==> src/rtl/tron_pkg.sv <==
// tron_pkg: state encoding, round-winner codes and default parameters for the Tron game controller
package tron_pkg;
  typedef enum logic [2:0] {
    IDLE       = 3'd0,
    INIT       = 3'd1,
    COUNTDOWN  = 3'd2,
    PLAY       = 3'd3,
    ROUND_END  = 3'd4,
    MATCH_OVER = 3'd5
  } state_t;
  localparam logic [1:0] WIN_NONE = 2'b00;
  localparam logic [1:0] WIN_P1   = 2'b01;
  localparam logic [1:0] WIN_P2   = 2'b10;
  localparam logic [1:0] WIN_DRAW = 2'b11;
  localparam int DEF_WIN_SCORE   = 5;
  localparam int DEF_SCORE_W     = 3;
  localparam int DEF_COUNT_TICKS = 3;
  localparam int DEF_END_TICKS   = 4;
endpackage

==> src/rtl/tron_crash_latch.sv <==
// tron_crash_latch: sticky per-player crash flags with frame-end verdict
// Ports: clk, reset (sync, active-low); en = round in play; clr = new round;
//        crash1/crash2 = per-pixel head collisions; eval = frame_end;
//        verdict = {p1 crashed, p2 crashed} on an evaluating cycle, else 00
module tron_crash_latch (
  input  logic       clk,
  input  logic       reset,
  input  logic       en,
  input  logic       clr,
  input  logic       crash1,
  input  logic       crash2,
  input  logic       eval,
  output logic [1:0] verdict
);
  logic l1, l2, f1, f2;
  // a crash pixel in the evaluating cycle itself still counts
  assign f1 = l1 | crash1;
  assign f2 = l2 | crash2;
  // P1 crashing means P2 wins, so {f1,f2} is already the winner code
  assign verdict = (en && eval) ? {f1, f2} : 2'b00;
  always_ff @(posedge clk)
    if (!reset || clr) {l1, l2} <= 2'b00;
    else if (en) {l1, l2} <= eval ? 2'b00 : {f1, f2};
endmodule

==> src/rtl/tron_game_ctrl.sv <==
// tron_game_ctrl: round/match sequencer for two-player Tron
// Ports: clk, reset (sync, active-low); start_key, tick, frame_end pulses;
//        crash1_pix/crash2_pix per-pixel collisions; registered outputs
//        move_en, clear_trails, countdown, score1, score2, round_winner,
//        match_over, state_o
module tron_game_ctrl
  import tron_pkg::*;
#(
  parameter int WIN_SCORE   = DEF_WIN_SCORE,
  parameter int SCORE_W     = DEF_SCORE_W,
  parameter int COUNT_TICKS = DEF_COUNT_TICKS,
  parameter int END_TICKS   = DEF_END_TICKS
) (
  input  logic               clk,
  input  logic               reset,
  input  logic               start_key,
  input  logic               tick,
  input  logic               frame_end,
  input  logic               crash1_pix,
  input  logic               crash2_pix,
  output logic               move_en,
  output logic               clear_trails,
  output logic [1:0]         countdown,
  output logic [SCORE_W-1:0] score1,
  output logic [SCORE_W-1:0] score2,
  output logic [1:0]         round_winner,
  output logic               match_over,
  output logic [2:0]         state_o
);
  localparam logic [SCORE_W-1:0] WS = SCORE_W'(WIN_SCORE);
  state_t state, nstate;
  logic [2:0] cnt, ncnt;
  logic [SCORE_W-1:0] nscore1, nscore2;
  logic [1:0] nwinner, verdict;
  logic restart, nrestart;
  assign state_o = state;
  tron_crash_latch u_latch (
    .clk     (clk),
    .reset   (reset),
    .en      (state == PLAY),
    .clr     (state == INIT),
    .crash1  (crash1_pix),
    .crash2  (crash2_pix),
    .eval    (frame_end),
    .verdict (verdict)
  );
  always_comb begin
    nstate   = state;
    ncnt     = cnt;
    nscore1  = score1;
    nscore2  = score2;
    nwinner  = round_winner;
    nrestart = restart;
    case (state)
      IDLE: if (start_key || restart) begin
        nstate   = INIT;
        nrestart = 1'b0;
        nscore1  = '0;
        nscore2  = '0;
      end
      INIT: begin
        nstate = COUNTDOWN;
        ncnt   = 3'(COUNT_TICKS);
      end
      COUNTDOWN: if (tick) begin
        ncnt   = cnt - 3'd1;
        nstate = cnt == 3'd1 ? PLAY : COUNTDOWN;
      end
      PLAY: if (frame_end && verdict != WIN_NONE) begin
        nstate  = ROUND_END;
        ncnt    = 3'(END_TICKS);
        nwinner = verdict;
        nscore1 = (verdict == WIN_P1 && score1 != WS) ? score1 + 1'b1 : score1;
        nscore2 = (verdict == WIN_P2 && score2 != WS) ? score2 + 1'b1 : score2;
      end
      ROUND_END: if (tick) begin
        ncnt = cnt - 3'd1;
        if (cnt == 3'd1) nstate = (score1 == WS || score2 == WS) ? MATCH_OVER : INIT;
      end
      MATCH_OVER: if (start_key) begin
        // pass through IDLE once, then start automatically with cleared scores
        nstate   = IDLE;
        nrestart = 1'b1;
      end
      default: begin
        nstate   = IDLE;
        ncnt     = '0;
        nscore1  = '0;
        nscore2  = '0;
        nwinner  = WIN_NONE;
        nrestart = 1'b0;
      end
    endcase
    if (nstate == INIT) nwinner = WIN_NONE;
  end
  always_ff @(posedge clk)
    if (!reset) begin
      state        <= IDLE;
      cnt          <= '0;
      restart      <= 1'b0;
      score1       <= '0;
      score2       <= '0;
      round_winner <= WIN_NONE;
      move_en      <= 1'b0;
      clear_trails <= 1'b0;
      countdown    <= 2'd0;
      match_over   <= 1'b0;
    end else begin
      state        <= nstate;
      cnt          <= ncnt;
      restart      <= nrestart;
      score1       <= nscore1;
      score2       <= nscore2;
      round_winner <= nwinner;
      move_en      <= state == PLAY && tick;
      clear_trails <= nstate == INIT;
      countdown    <= nstate == COUNTDOWN ? ncnt[1:0] : 2'd0;
      match_over   <= nstate == MATCH_OVER;
    end
endmodule

==> config.mk <==
export PLATFORM = asap7
export DESIGN_NAME = tron_game_ctrl
export DESIGN_NICKNAME = d
export VERILOG_FILES = /design/src/rtl/tron_pkg.sv /design/src/rtl/tron_crash_latch.sv /design/src/rtl/tron_game_ctrl.sv
export SDC_FILE = /design/constraint.sdc
export NUM_CORES = 1
export LEC_CHECK = 0
export ABC_AREA = 1
export BUFFER_PORTS_ARGS = -buffer_cell BUFx2_ASAP7_75t_R
export CAP_MARGIN = 20
export CORE_ASPECT_RATIO = 0.6
export CORE_MARGIN = 0.5
export CORE_UTILIZATION = 40
export CORNER = WC
export CTS_CLUSTER_DIAMETER = 10
export CTS_CLUSTER_SIZE = 12
export DETAILED_ROUTE_END_ITERATION = 10
export PLACE_DENSITY = 0.56
export SYNTH_ARGS = -nofsm -noshare
export SYNTH_HDL_FRONTEND = slang
export SYNTH_HIERARCHICAL = 1
export SYNTH_MINIMUM_KEEP_SIZE = 0
export SYNTH_SLANG_ARGS = --single-unit
==> constraint.sdc <==
# times in ps, capacitances in fF
create_clock -name clk -period 550 [get_ports clk]
set_input_delay 110 -clock clk [delete_from_list [all_inputs] [get_ports clk]]
set_output_delay 110 -clock clk [all_outputs]
set_load 2 [all_outputs]
; Yosys cells after proc, flatten, opt, wreduce, memory -nomap -nowiden
; Cells that the tools add are included.
[op_classes]
addsub = 3
n_eq_ne = 21
n_mux = 26
bitwise = 7
reduce_logical = 23
[op_table]
columns = op, count
row1 = $mux 3, 14
row2 = $pmux 3 s3, 2
row3 = $pmux 3 s6, 1
row4 = $eq 3x3->1 const B, 5
row5 = $pmux 3 s4, 1
row6 = $ne 2x2->1 const B, 5
row7 = $eq 3x1->1 const B, 3
row8 = $eq 3x2->1 const B, 3
row9 = $reduce_and 4->1, 2
row10 = $reduce_or 4->1, 2
row11 = $add 3x1->3 const B, 2
row12 = $mux 2, 3
row13 = $ne 3x3->1 const B, 2
row14 = $reduce_and 3->1, 2
row15 = $reduce_or 2->1, 3
row16 = $logic_and 1x1->1, 5
row17 = $not 1->1, 5
row18 = $reduce_or 5->1, 1
row19 = $pmux 2 s2, 1
row20 = $reduce_and 2->1, 2
row21 = $logic_not 3->1, 1
row22 = $logic_or 1x1->1, 3
row23 = $mux 1, 3
row24 = $pmux 1 s3, 1
row25 = 7 further kinds, 8
[word_totals]
ff_bits = 22
input_bits = 7
output_inout_bits = 16

; Depth between registers and ports, before layout
; Gate-level depths: netlist of the first run.
[depth]
ltp_word = 9
mapped_depth = 13
mapped_depth_nobuf = 12

; Modules after synthesis
; The synthesis of the first run kept the hierarchy.
[modules_own_cells]
columns = mod, n_inst, cells_per_inst, area_per_inst_um2
row1 = tron_game_ctrl, 1, 170, 21.593
row2 = tron_crash_latch, 1, 15, 1.895

; Least setup slack after synthesis of the first run
; OpenSTA, ideal clock, no wires.
[synth_timing]
path_type = register to register
from = reg state[2] (netlist: state_o[2])
to = reg round_winner[0]
setup_ps = 30.0
arrival_ps = 462.2
t_required_ps = 520.0
slack_ps = 57.8
stages_incl_launch_ff = 14
period_less_slack_ps = 492.2
path_cell_list = DFFHQNx1 BUFx6f INVx8 NOR3x2 NAND2x2 INVx2 OA21x2 OAI21x1 INVx1 OAI21x1 NOR2x1 NAND2x1 OAI21x1 NOR2x1
[synth_via]
elab_chain_cells = 9
elab_cells_between_ends = 25
cone_classes = eq/ne: 7 / mux: 10 / bitwise: 1 / reduce/logical: 7
[synth_lines]
columns = element, line_no
row1 = "start, declared", tron_game_ctrl.sv:31  ; state_t state, nstate;
row2 = "start signal, assigned", tron_game_ctrl.sv:109  ; state <= nstate;
row3 = $eq 3x2->1 *, tron_game_ctrl.sv:40  ; .en (state == PLAY),
row4 = $logic_and 1x1->1 *, tron_crash_latch.sv:20  ; assign verdict = (en && eval) ? {f1, f2} : 2'b00;
row5 = $mux 2 *, tron_crash_latch.sv:20
row6 = via verdict[1], tron_game_ctrl.sv:34  ; logic [1:0] nwinner, verdict;
row7 = $reduce_bool 2->1 *, tron_game_ctrl.sv:69  ; PLAY: if (frame_end && verdict != WIN_NONE) begin
row8 = $logic_and 1x1->1 *, tron_game_ctrl.sv:69
row9 = $mux 3, tron_game_ctrl.sv:69
row10 = $pmux 3 s6, tron_game_ctrl.sv:54  ; case (state)
row11 = $eq 3x1->1, tron_game_ctrl.sv:94  ; if (nstate == INIT) nwinner = WIN_NONE;
row12 = $reduce_or 2->1 (no line), n/a
row13 = "end signal, assigned", tron_game_ctrl.sv:114  ; round_winner <= nwinner;
row14 = "end, declared", tron_game_ctrl.sv:26  ; output logic [1:0] round_winner,
; Mark *: on every way through the listed nets, which the timed path passes. The rest lies on a longest branch. The select of a mux whose other input is x is not followed.
; A chain may end at the register's enable or synchronous reset.

; Worst setup path after layout of the first run
; Same ends and word-level chain as after synthesis.

==> results.toml, run 1 <==
[timing]
slew_viol_final = 0
relSlewSlack = 0.5576
fin_crit_sh = 0.8987
tns_ps = 0
maxClockFrequency_mhz = 2023
final.min_clock_period_ps = 494.3
setup_viol = 0
rsz0062_at_grt = "no"
worst_pin_slew_ps = 141.6
final_hold_viol_count = 0
skew_ps = 6.996

[logic_synthesis]
synth_cell_type_count = 29
netlist.area_leader.share = 0.2731
postSynthCellCount = 185
synth_seq_cells = 22
synth_area_leader_cell = "DFFHQNx1"
synth_warnings = 33
synth-async-reset-ratio = 0
syn_avg_cell_area_um2 = 0.1270
ys.flop_type = "DFFHQNx1"
ys_seq_area_frac = 0.2731
netlist_area_um2 = 23.49
syn_nets = 192
synthTopCellsByArea = "DFFHQNx1 (27%), NOR2x1 (9.3%), OAI21x1 (8.4%), AOI21x1 (7.0%), NAND2x1 (5.6%)"

[drt]
viasPerCell = 5.881
routedWlPerCell_um = 1.498
drt_first_pass_iters = 2
vias = 1488
drt_iter0_markers = 35
ant_nets = 0
routed_wl_um = 379
drc = 0

[setup_path]
path_buf_inv = 3
path_common_cell = "OAI21x1"
cp_max_fo = 6
cp.arrival_ps = 550
end_kind = "flip-flop"
critical_path_class = "reg -> reg"
cp-start-kind = "flip-flop"
crit_family = "compound AO/OA/AOI/OAI gates"
cpMaxStageDelayCell = "DFFHQNx1"
slowest_delay_ps = 120
worstPathRequired_ps = 606
worstPathCellList = "INVx8, NOR3x2, NAND2x2, INVx2, OA21x2, OAI21x1, INVx1, OAI21x1, NOR2x1, NAND2x1, OAI21x1, NOR2x1"

[cells_and_area]
syn_to_final_growth_pct = 11.36
nNetsFinal = 220
antenna_cells = 0
fillCellCount = 313
mostFrequentLayoutCells = "BUFx2 (30), INVx1 (27), NOR2x1 (25)"
stdcell_area_um2 = 26.16
drive_gt1_frac = 0.3175
final_common_cell = "BUFx2"

[clocking]
cts_max_path_buffers = 2
cts_sinks = 22
post_cts_resized = 0
clock-root-buffer = "BUFx2"
cts_tree = "built"
h-tree-depth = 1
numCtsBuffers = 3
cts.reportedPaths.clkPinSlew_ps = 58
postCtsSetupBuffers = 0
ctsHoldBuffers = 0
clk_latency_ps = 71

[floorplanning]
die_w_um = 10.89
rows = 21
initial_core_util = 0.4215
ioPinCount = 23
design.core.area_um2 = 55.72
die_area_um2 = 75.54
fp.dieH_um = 6.935

[placement]
gp_congestion = 0.5564
dp_hpwl_um = 321.2
port_buffers = 22
place_area_um2 = 25.94

[global_route]
grt_pass1_vias = 1417
grt-ovfl-total = 0
grt_max_degree = 12
grt_usage = 0.06636
grt_pass1_wl_um = 648

[run]
max_cap_viol_count = 0

[power]
p_per_area_nw_per_um2 = 3405
peakVddDrop_v = 0.001380
power.leakage_nw = 324.9

[min_path]
min_path_type = "in -> reg"

[run_status]
status = "finished, final reports clean"
cell usage after synthesis (all sizes together), types with 4 or more instances:
| library cell | instances |
|---|---|
| OAI21 | 17 |
| BUF | 4 |
| AOI21 | 14 |
| AND3 | 6 |
| NOR3 | 4 |
| XOR2 | 4 |
| AO21 | 6 |
| INV | 37 |
| NAND2 | 20 |
| DFFHQN | 22 |
| NAND3 | 9 |
| NOR2 | 32 |
layer usage:
metal	global-route usage	wire (um)	vias to the layer above
M7	0	0	-
M6	0	0	0
M5	0.01078	8	0
M4	0.02431	21	17
M3	0.1167	162	58
M2	0.1726	186	787
M1	-	-	626
final cells by class:
class	count	area, um2	share of cell area
Timing Repair Buffer	27	1.968	0.07525
Tap cell	42	1.225	0.04682
Clock buffer	3	0.2187	0.008361
Sequential cell	22	6.415	0.2453
Multi-Input combinational cell	122	14.30	0.5468
Inverter	37	2.027	0.07748
sequential cells by signal, indices dropped and copies added, names as in the netlist:
signal	flops
u_latch/l1	1
u_latch/l2	1
round_winner	2
move_en	1
score1	3
match_over	1
cnt	3
countdown	2
clear_trails	1
state_o	3
restart	1
score2	3
power breakdown:
part / switching (mW) / internal (mW)
logic: 0.0206 / 0.0112
registers: 0.00170 / 0.0400
clock network: 0.0109 / 0.00444
total: 0.0331 / 0.0556
worst register-to-register path, stage delays in order, from the launching register on:
cell	delay, ps
DFFHQNx1	120
INVx8	27
NOR3x2	26
NAND2x2	32
INVx2	15
OA21x2	34
OAI21x1	45
INVx1	38
OAI21x1	45
NOR2x1	29
NAND2x1	28
OAI21x1	21
NOR2x1	19
logic make-up (layout without fill, tap and decap cells):
| kind of cell | count (synthesis) | in the layout | synth area share |
|---|---|---|---|
| simple gates | 75 | 75 | 0.3718 |
| compound gates | 42 | 42 | 0.2030 |
| buf+inv | 41 | 67 | 0.1179 |
| flops | 22 | 22 | 0.2731 |
| xor+xnor | 5 | 5 | 0.03414 |
per-stage QoR:
| step | hold WS, ps | total power, mW | util | cells | setup WS, ps |
|---|---|---|---|---|---|
| 2_1_floorplan | 97.93 | 0.07187 | - | 185 | 57.83 |
| 3_3_place_gp | 99.55 | 0.07554 | 0.4655 | 250 | 66.99 |
| 3_5_place_dp | 100.6 | 0.07556 | 0.4655 | 250 | 58.22 |
| 4_1_cts | 67.47 | 0.08996 | 0.4694 | 253 | 55.16 |
| 5_1_grt | 65.00 | 0.09260 | 0.4694 | 253 | 33.90 |
| 6_report | 70.96 | 0.08907 | 0.4694 | 253 | 55.73 |
worst paths after layout:
check	slack [ps]	end	startpoint	cells after the start
max	56	round_winner[0]	state_o[2]	12
min	71	move_en	tick	2
max reg2reg	56	round_winner[0]	state_o[2]	12
min reg2reg	100	score1[2]	score1[2]	3
(Power assumes the default switching activity.)
==> run 2, diff against run 1 <==
PLACE_DENSITY = 0.67   (was 0.56)
==> run 2 against run 1 <==
  * Hold slack worse by 9.4 ps
  * Cell count up 0.40%
  * Total power increased by 2.4%
==> results.toml, run 2 (synthesized netlist as in run 1, its figures left out) <==
[run_status]
status = "finished, final reports clean"

[drt]
routed_wl_um = 385
wl_m2_um = 198
m3_length_um = 150
drc = 0
viasPerCell = 6.075
vias = 1543
drt_first_pass_iters = 3
routedWlPerCell_um = 1.516
ant_nets = 0
wl_m4_um = 29
drt_iter0_markers = 19

[clocking]
post_cts_resized = 0
numCtsBuffers = 3
cts_tree = "built"
cts_sinks = 22
postCtsSetupBuffers = 0
ctsHoldBuffers = 0
cts.reportedPaths.clkPinSlew_ps = 65
clk_latency_ps = 75
cts_max_path_buffers = 2
h-tree-depth = 1
clock-root-buffer = "BUFx2"

[floorplanning]
die_area_um2 = 75.54
ioPinCount = 23
design.core.area_um2 = 55.72
die_w_um = 10.89
fp.dieH_um = 6.935
initial_core_util = 0.4215
rows = 21

[placement]
dp_hpwl_um = 325
gp_congestion = 0.5323
port_buffers = 22

[setup_path]
rr_startpoint = "state_o[2]"
worstPathCellList = "INVx8, NOR3x2, NAND2x2, INVx2, OA21x2, OAI21x1, INVx1, OAI21x1, NOR2x1, NAND2x1, OAI21x1, NOR2x1"
path_buf_inv = 3
end_kind = "flip-flop"
reg2reg_slack_ps = 56
cp.arrival_ps = 553
cp-start-kind = "flip-flop"
slowest_delay_ps = 121
cpMaxStageDelayCell = "DFFHQNx1"
path_common_cell = "OAI21x1"
worstRegToRegCells = 12
cp_max_fo = 6
critical_path_class = "reg -> reg"
reg2reg_to = "round_winner[1]"
worstPathRequired_ps = 609
crit_family = "compound AO/OA/AOI/OAI gates"

[timing]
final.min_clock_period_ps = 493.8
maxClockFrequency_mhz = 2025
worst_pin_slew_ps = 221.1
skew_ps = 8.217
finalHoldWorstSlack_ps = 61.59
tns_ps = 0
fin_crit_sh = 0.8978
setup_viol = 0
relSlewSlack = 0.3089
rsz0062_at_grt = "no"
final_hold_viol_count = 0
slew_viol_final = 0

[run]
max_cap_viol_count = 0

[cells_and_area]
syn_to_final_growth_pct = 11.67
nNetsFinal = 220
drive_gt1_frac = 0.3208
final_common_cell = "BUFx2"
antenna_cells = 0
mostFrequentLayoutCells = "BUFx2 (30), INVx1 (27), NOR2x1 (25)"

[min_path]
hold_start = "tick"
whs_path_depth = 2
min_path_type = "in -> reg"
hold_end = "move_en"

[global_route]
grt_max_degree = 14
grt_pass1_wl_um = 644
grt-ovfl-total = 0
grt_usage = 0.06732
grt_pass1_vias = 1394

[power]
p_per_area_nw_per_um2 = 3477
power.leakage_nw = 325.9
peakVddDrop_v = 0.001129
## run 2: final cells by class
cell class                      instances  area (um2)
Tap cell                               42       1.225
Clock buffer                            3      0.2187
Timing Repair Buffer                   27       1.968
Sequential cell                        22       6.415
Multi-Input combinational cell        122       14.30
Inverter                               37       2.027
Clock inverter                          1     0.07290
Fill cell                             292       29.50
## run 2: worst max path at each step
stage,startpoint,endpoint,slack [ps],cells after the start
2_1_floorplan,state_o[2],round_winner[0],58,13
3_3_place_gp,state_o[2],round_winner[1],69,12
3_5_place_dp,state_o[2],round_winner[1],63,12
4_1_cts,state_o[2],round_winner[1],58,12
5_1_grt,state_o[2],round_winner[1],34,12
6_report,state_o[2],round_winner[1],56,12
## run 2: worst reg2reg max path: cells and delay by family, from the launching register on
family	cells	stage delay [ps]
AO/OA/AOI/OAI	4	145
flip-flops	1	121
AND/OR/NAND/NOR	5	132
buffers and inverters	3	83
## run 2: per-stage QoR
stage	cell area (um2)	power, mW	instances	utilization	setup slack (ps)
5_1_grt	26.23	0.09455	254	0.4707	33.55
3_3_place_gp	25.94	0.07566	250	0.4655	68.64
6_report	26.23	0.09121	254	0.4707	56.23
2_1_floorplan	23.49	0.07187	185	-	57.83
4_1_cts	26.23	0.09195	254	0.4707	58.29
3_5_place_dp	25.94	0.07568	250	0.4655	62.81
## run 2: metal layers
metal / GRT usage / share of wire
M7: 0 / 0
M6: 0 / 0
M5: 0.01305 / 0.018
M4: 0.02431 / 0.075
M3: 0.09833 / 0.39
M2: 0.1972 / 0.51
## run 2: power breakdown
| group | leakage, nW | switching (mW) | internal (mW) |
|---|---|---|---|
| Clock | 3.89 | 0.0123 | 0.00508 |
| Combinational | 265 | 0.0206 | 0.0112 |
| Sequential | 56.7 | 0.00171 | 0.0400 |
==> run 3, diff against run 2 <==
ABC_AREA = 0   (was 1)
PLACE_DENSITY = 0.68   (was 0.67)
==> run 3 against run 2 <==
  * Register-to-register slack got worse by 34 ps
  * Clock-buffer cell count rose by 1
  * Sequential power fell by 4%
  * Core utilization fell by 0.71 points
  * Critical endpoint unchanged
==> results.toml, run 3 <==
[drt]
ant_nets = 0
viasPerCell = 6.834
routed_wl_um = 387
m3_length_um = 153
wl_m2_um = 184
vias = 1606
wl_m4_um = 45
drt_first_pass_iters = 2
drc = 0
drt_iter0_markers = 46
routedWlPerCell_um = 1.647

[min_path]
whs_path_depth = 3
min_path_type = "in -> reg"
hold_end = "u_latch/l1"
hold_start = "crash1_pix"

[cells_and_area]
syn_to_final_growth_pct = 12.65
antenna_cells = 0
final_common_cell = "INVx1"
fillCellCount = 270
final_cells = 235
final_util = 0.4636
drive_gt1_frac = 0.3897
mostFrequentLayoutCells = "INVx1 (29), BUFx2 (28), DFFHQNx1 (22)"
nNetsFinal = 203
seqCellArea_um2 = 6.415
multi_input_area_um2 = 11.71
stdcell_area_um2 = 22.85

[clocking]
clock-root-buffer = "BUFx2"
cts_tree = "built"
post_cts_resized = 0
numCtsBuffers = 3
clk_latency_ps = 72
cts_sinks = 22
cts_max_path_buffers = 2
cts.reportedPaths.clkPinSlew_ps = 60
h-tree-depth = 1
postCtsSetupBuffers = 0
ctsHoldBuffers = 0

[floorplanning]
design.core.area_um2 = 49.28
die_area_um2 = 66.40
die_w_um = 10.19
rows = 20
fp.dieH_um = 6.515
ioPinCount = 23
initial_core_util = 0.4115

[logic_synthesis]
synth_seq_cells = 22
netlist_area_um2 = 20.28
syn_nets = 182
synth_cell_type_count = 34
netlist.area_leader.share = 0.3163
synthTopCellsByArea = "DFFHQNx1 (32%), AND2x2 (7.8%), INVx1 (6.3%), AO21x1 (5.6%), AND3x1 (4.7%)"
syn_avg_cell_area_um2 = 0.1159
synth_area_leader_cell = "DFFHQNx1"
synth_warnings = 33
postSynthCellCount = 175
synthTopCellsByCount = "INVx1 (29), DFFHQNx1 (22), AND2x2 (18)"
yosysMostFrequentCell = "INVx1"
ys_seq_area_frac = 0.3163
ys.flop_type = "DFFHQNx1"
synth-async-reset-ratio = 0

[setup_path]
rr_startpoint = "state_o[1]"
worstPathRequired_ps = 603
reg2reg_to = "round_winner[1]"
cpMaxStageDelayCell = "DFFHQNx1"
worstRegToRegCells = 9
critical_path_class = "reg -> reg"
end_kind = "flip-flop"
reg2reg_slack_ps = 23
path_common_cell = "OA21x2"
cp.arrival_ps = 580
cp_max_fo = 8
cp-start-kind = "flip-flop"
worstPathCellList = "NOR2x2, AND2x2, AND2x4, OA21x2, OA21x2, AND3x1, NOR3x1, NAND3x1, OA211x2"
slowest_delay_ps = 103

[timing]
maxClockFrequency_mhz = 1897
final.min_clock_period_ps = 527.3
relSlewSlack = 0.6675
tns_ps = 0
finalHoldWorstSlack_ps = 62.13
slew_viol_final = 0
final_hold_viol_count = 0
fin_crit_sh = 0.9587
setup_viol = 0
rsz0062_at_grt = "no"
worst_pin_slew_ps = 106.4
skew_ps = 6.201

[global_route]
grt-ovfl-total = 0
grt_max_degree = 20
grt_pass1_vias = 1316
grt_usage = 0.07465
grt_pass1_wl_um = 603

[run]
max_cap_viol_count = 0

[placement]
port_buffers = 22
gp_congestion = 0.5602
dp_hpwl_um = 298.4
dp.cells = 231
place_area_um2 = 22.51

[power]
peakVddDrop_v = 0.001351
p_per_area_nw_per_um2 = 3341
power.leakage_nw = 305.5

[run_status]
status = "finished, final reports clean"
-- run 3: stage by stage --
step                power (mW)  setup WS, ps
CTS                    0.07649         24.56
global placement       0.05922         42.97
detailed placement     0.05914         31.59
global route           0.07840         7.464
finish                 0.07633         22.73
floorplan              0.05622         5.482
-- run 3: worst max-delay path, delay by kind of cell (launching register included) --
| kind | cells | cell delay, ps |
|---|---|---|
| compound gates | 3 | 135 |
| flops | 1 | 103 |
| simple gates | 6 | 268 |
-- run 3: cell families (layout without fill, tap and decap cells) --
family / count (synthesis) / after routing / synth area share
AO/OA/AOI/OAI: 42 / 42 / 0.2286
flip-flops: 22 / 22 / 0.3163
buffers and inverters: 40 / 60 / 0.1093
AND/OR/NAND/NOR: 68 / 68 / 0.3214
XOR/XNOR: 3 / 3 / 0.02444
-- run 3: layout make-up --
type / count / share of cell area
tap: 40 / 0.05105
clock buffer: 4 / 0.01468
timing repair buffer: 25 / 0.07977
inverter: 31 / 0.06126
multi-input combinational: 113 / 0.5124
sequential: 22 / 0.2808
-- run 3: worst max path at each step --
stage                                  to  cells after the start       start
after floorplan           round_winner[1]                     11  state_o[2]
after global placement    round_winner[1]                      9  state_o[0]
after detailed placement  round_winner[1]                      9  state_o[0]
after CTS                 round_winner[1]                      9  state_o[1]
after global routing      round_winner[1]                      9  state_o[0]
final                     round_winner[1]                      9  state_o[1]
-- run 3: report_power, final --
part           internal, mW  switching (mW)  leakage, nW
clock network       0.00698          0.0117         4.71
logic               0.00840         0.00889          244
registers            0.0389         0.00114         56.6
total                0.0543          0.0217          306
-- run 3: layer usage --
layer | track usage | part of all wire | vias to the layer above
M7 | 0 | 0 | -
M2 | 0.2154 | 0.48 | 841
M6 | 0 | 0 | 0
M3 | 0.1142 | 0.40 | 121
M5 | 0.007368 | 0.010 | 0
M1 | - | - | 630
M4 | 0.03218 | 0.12 | 14
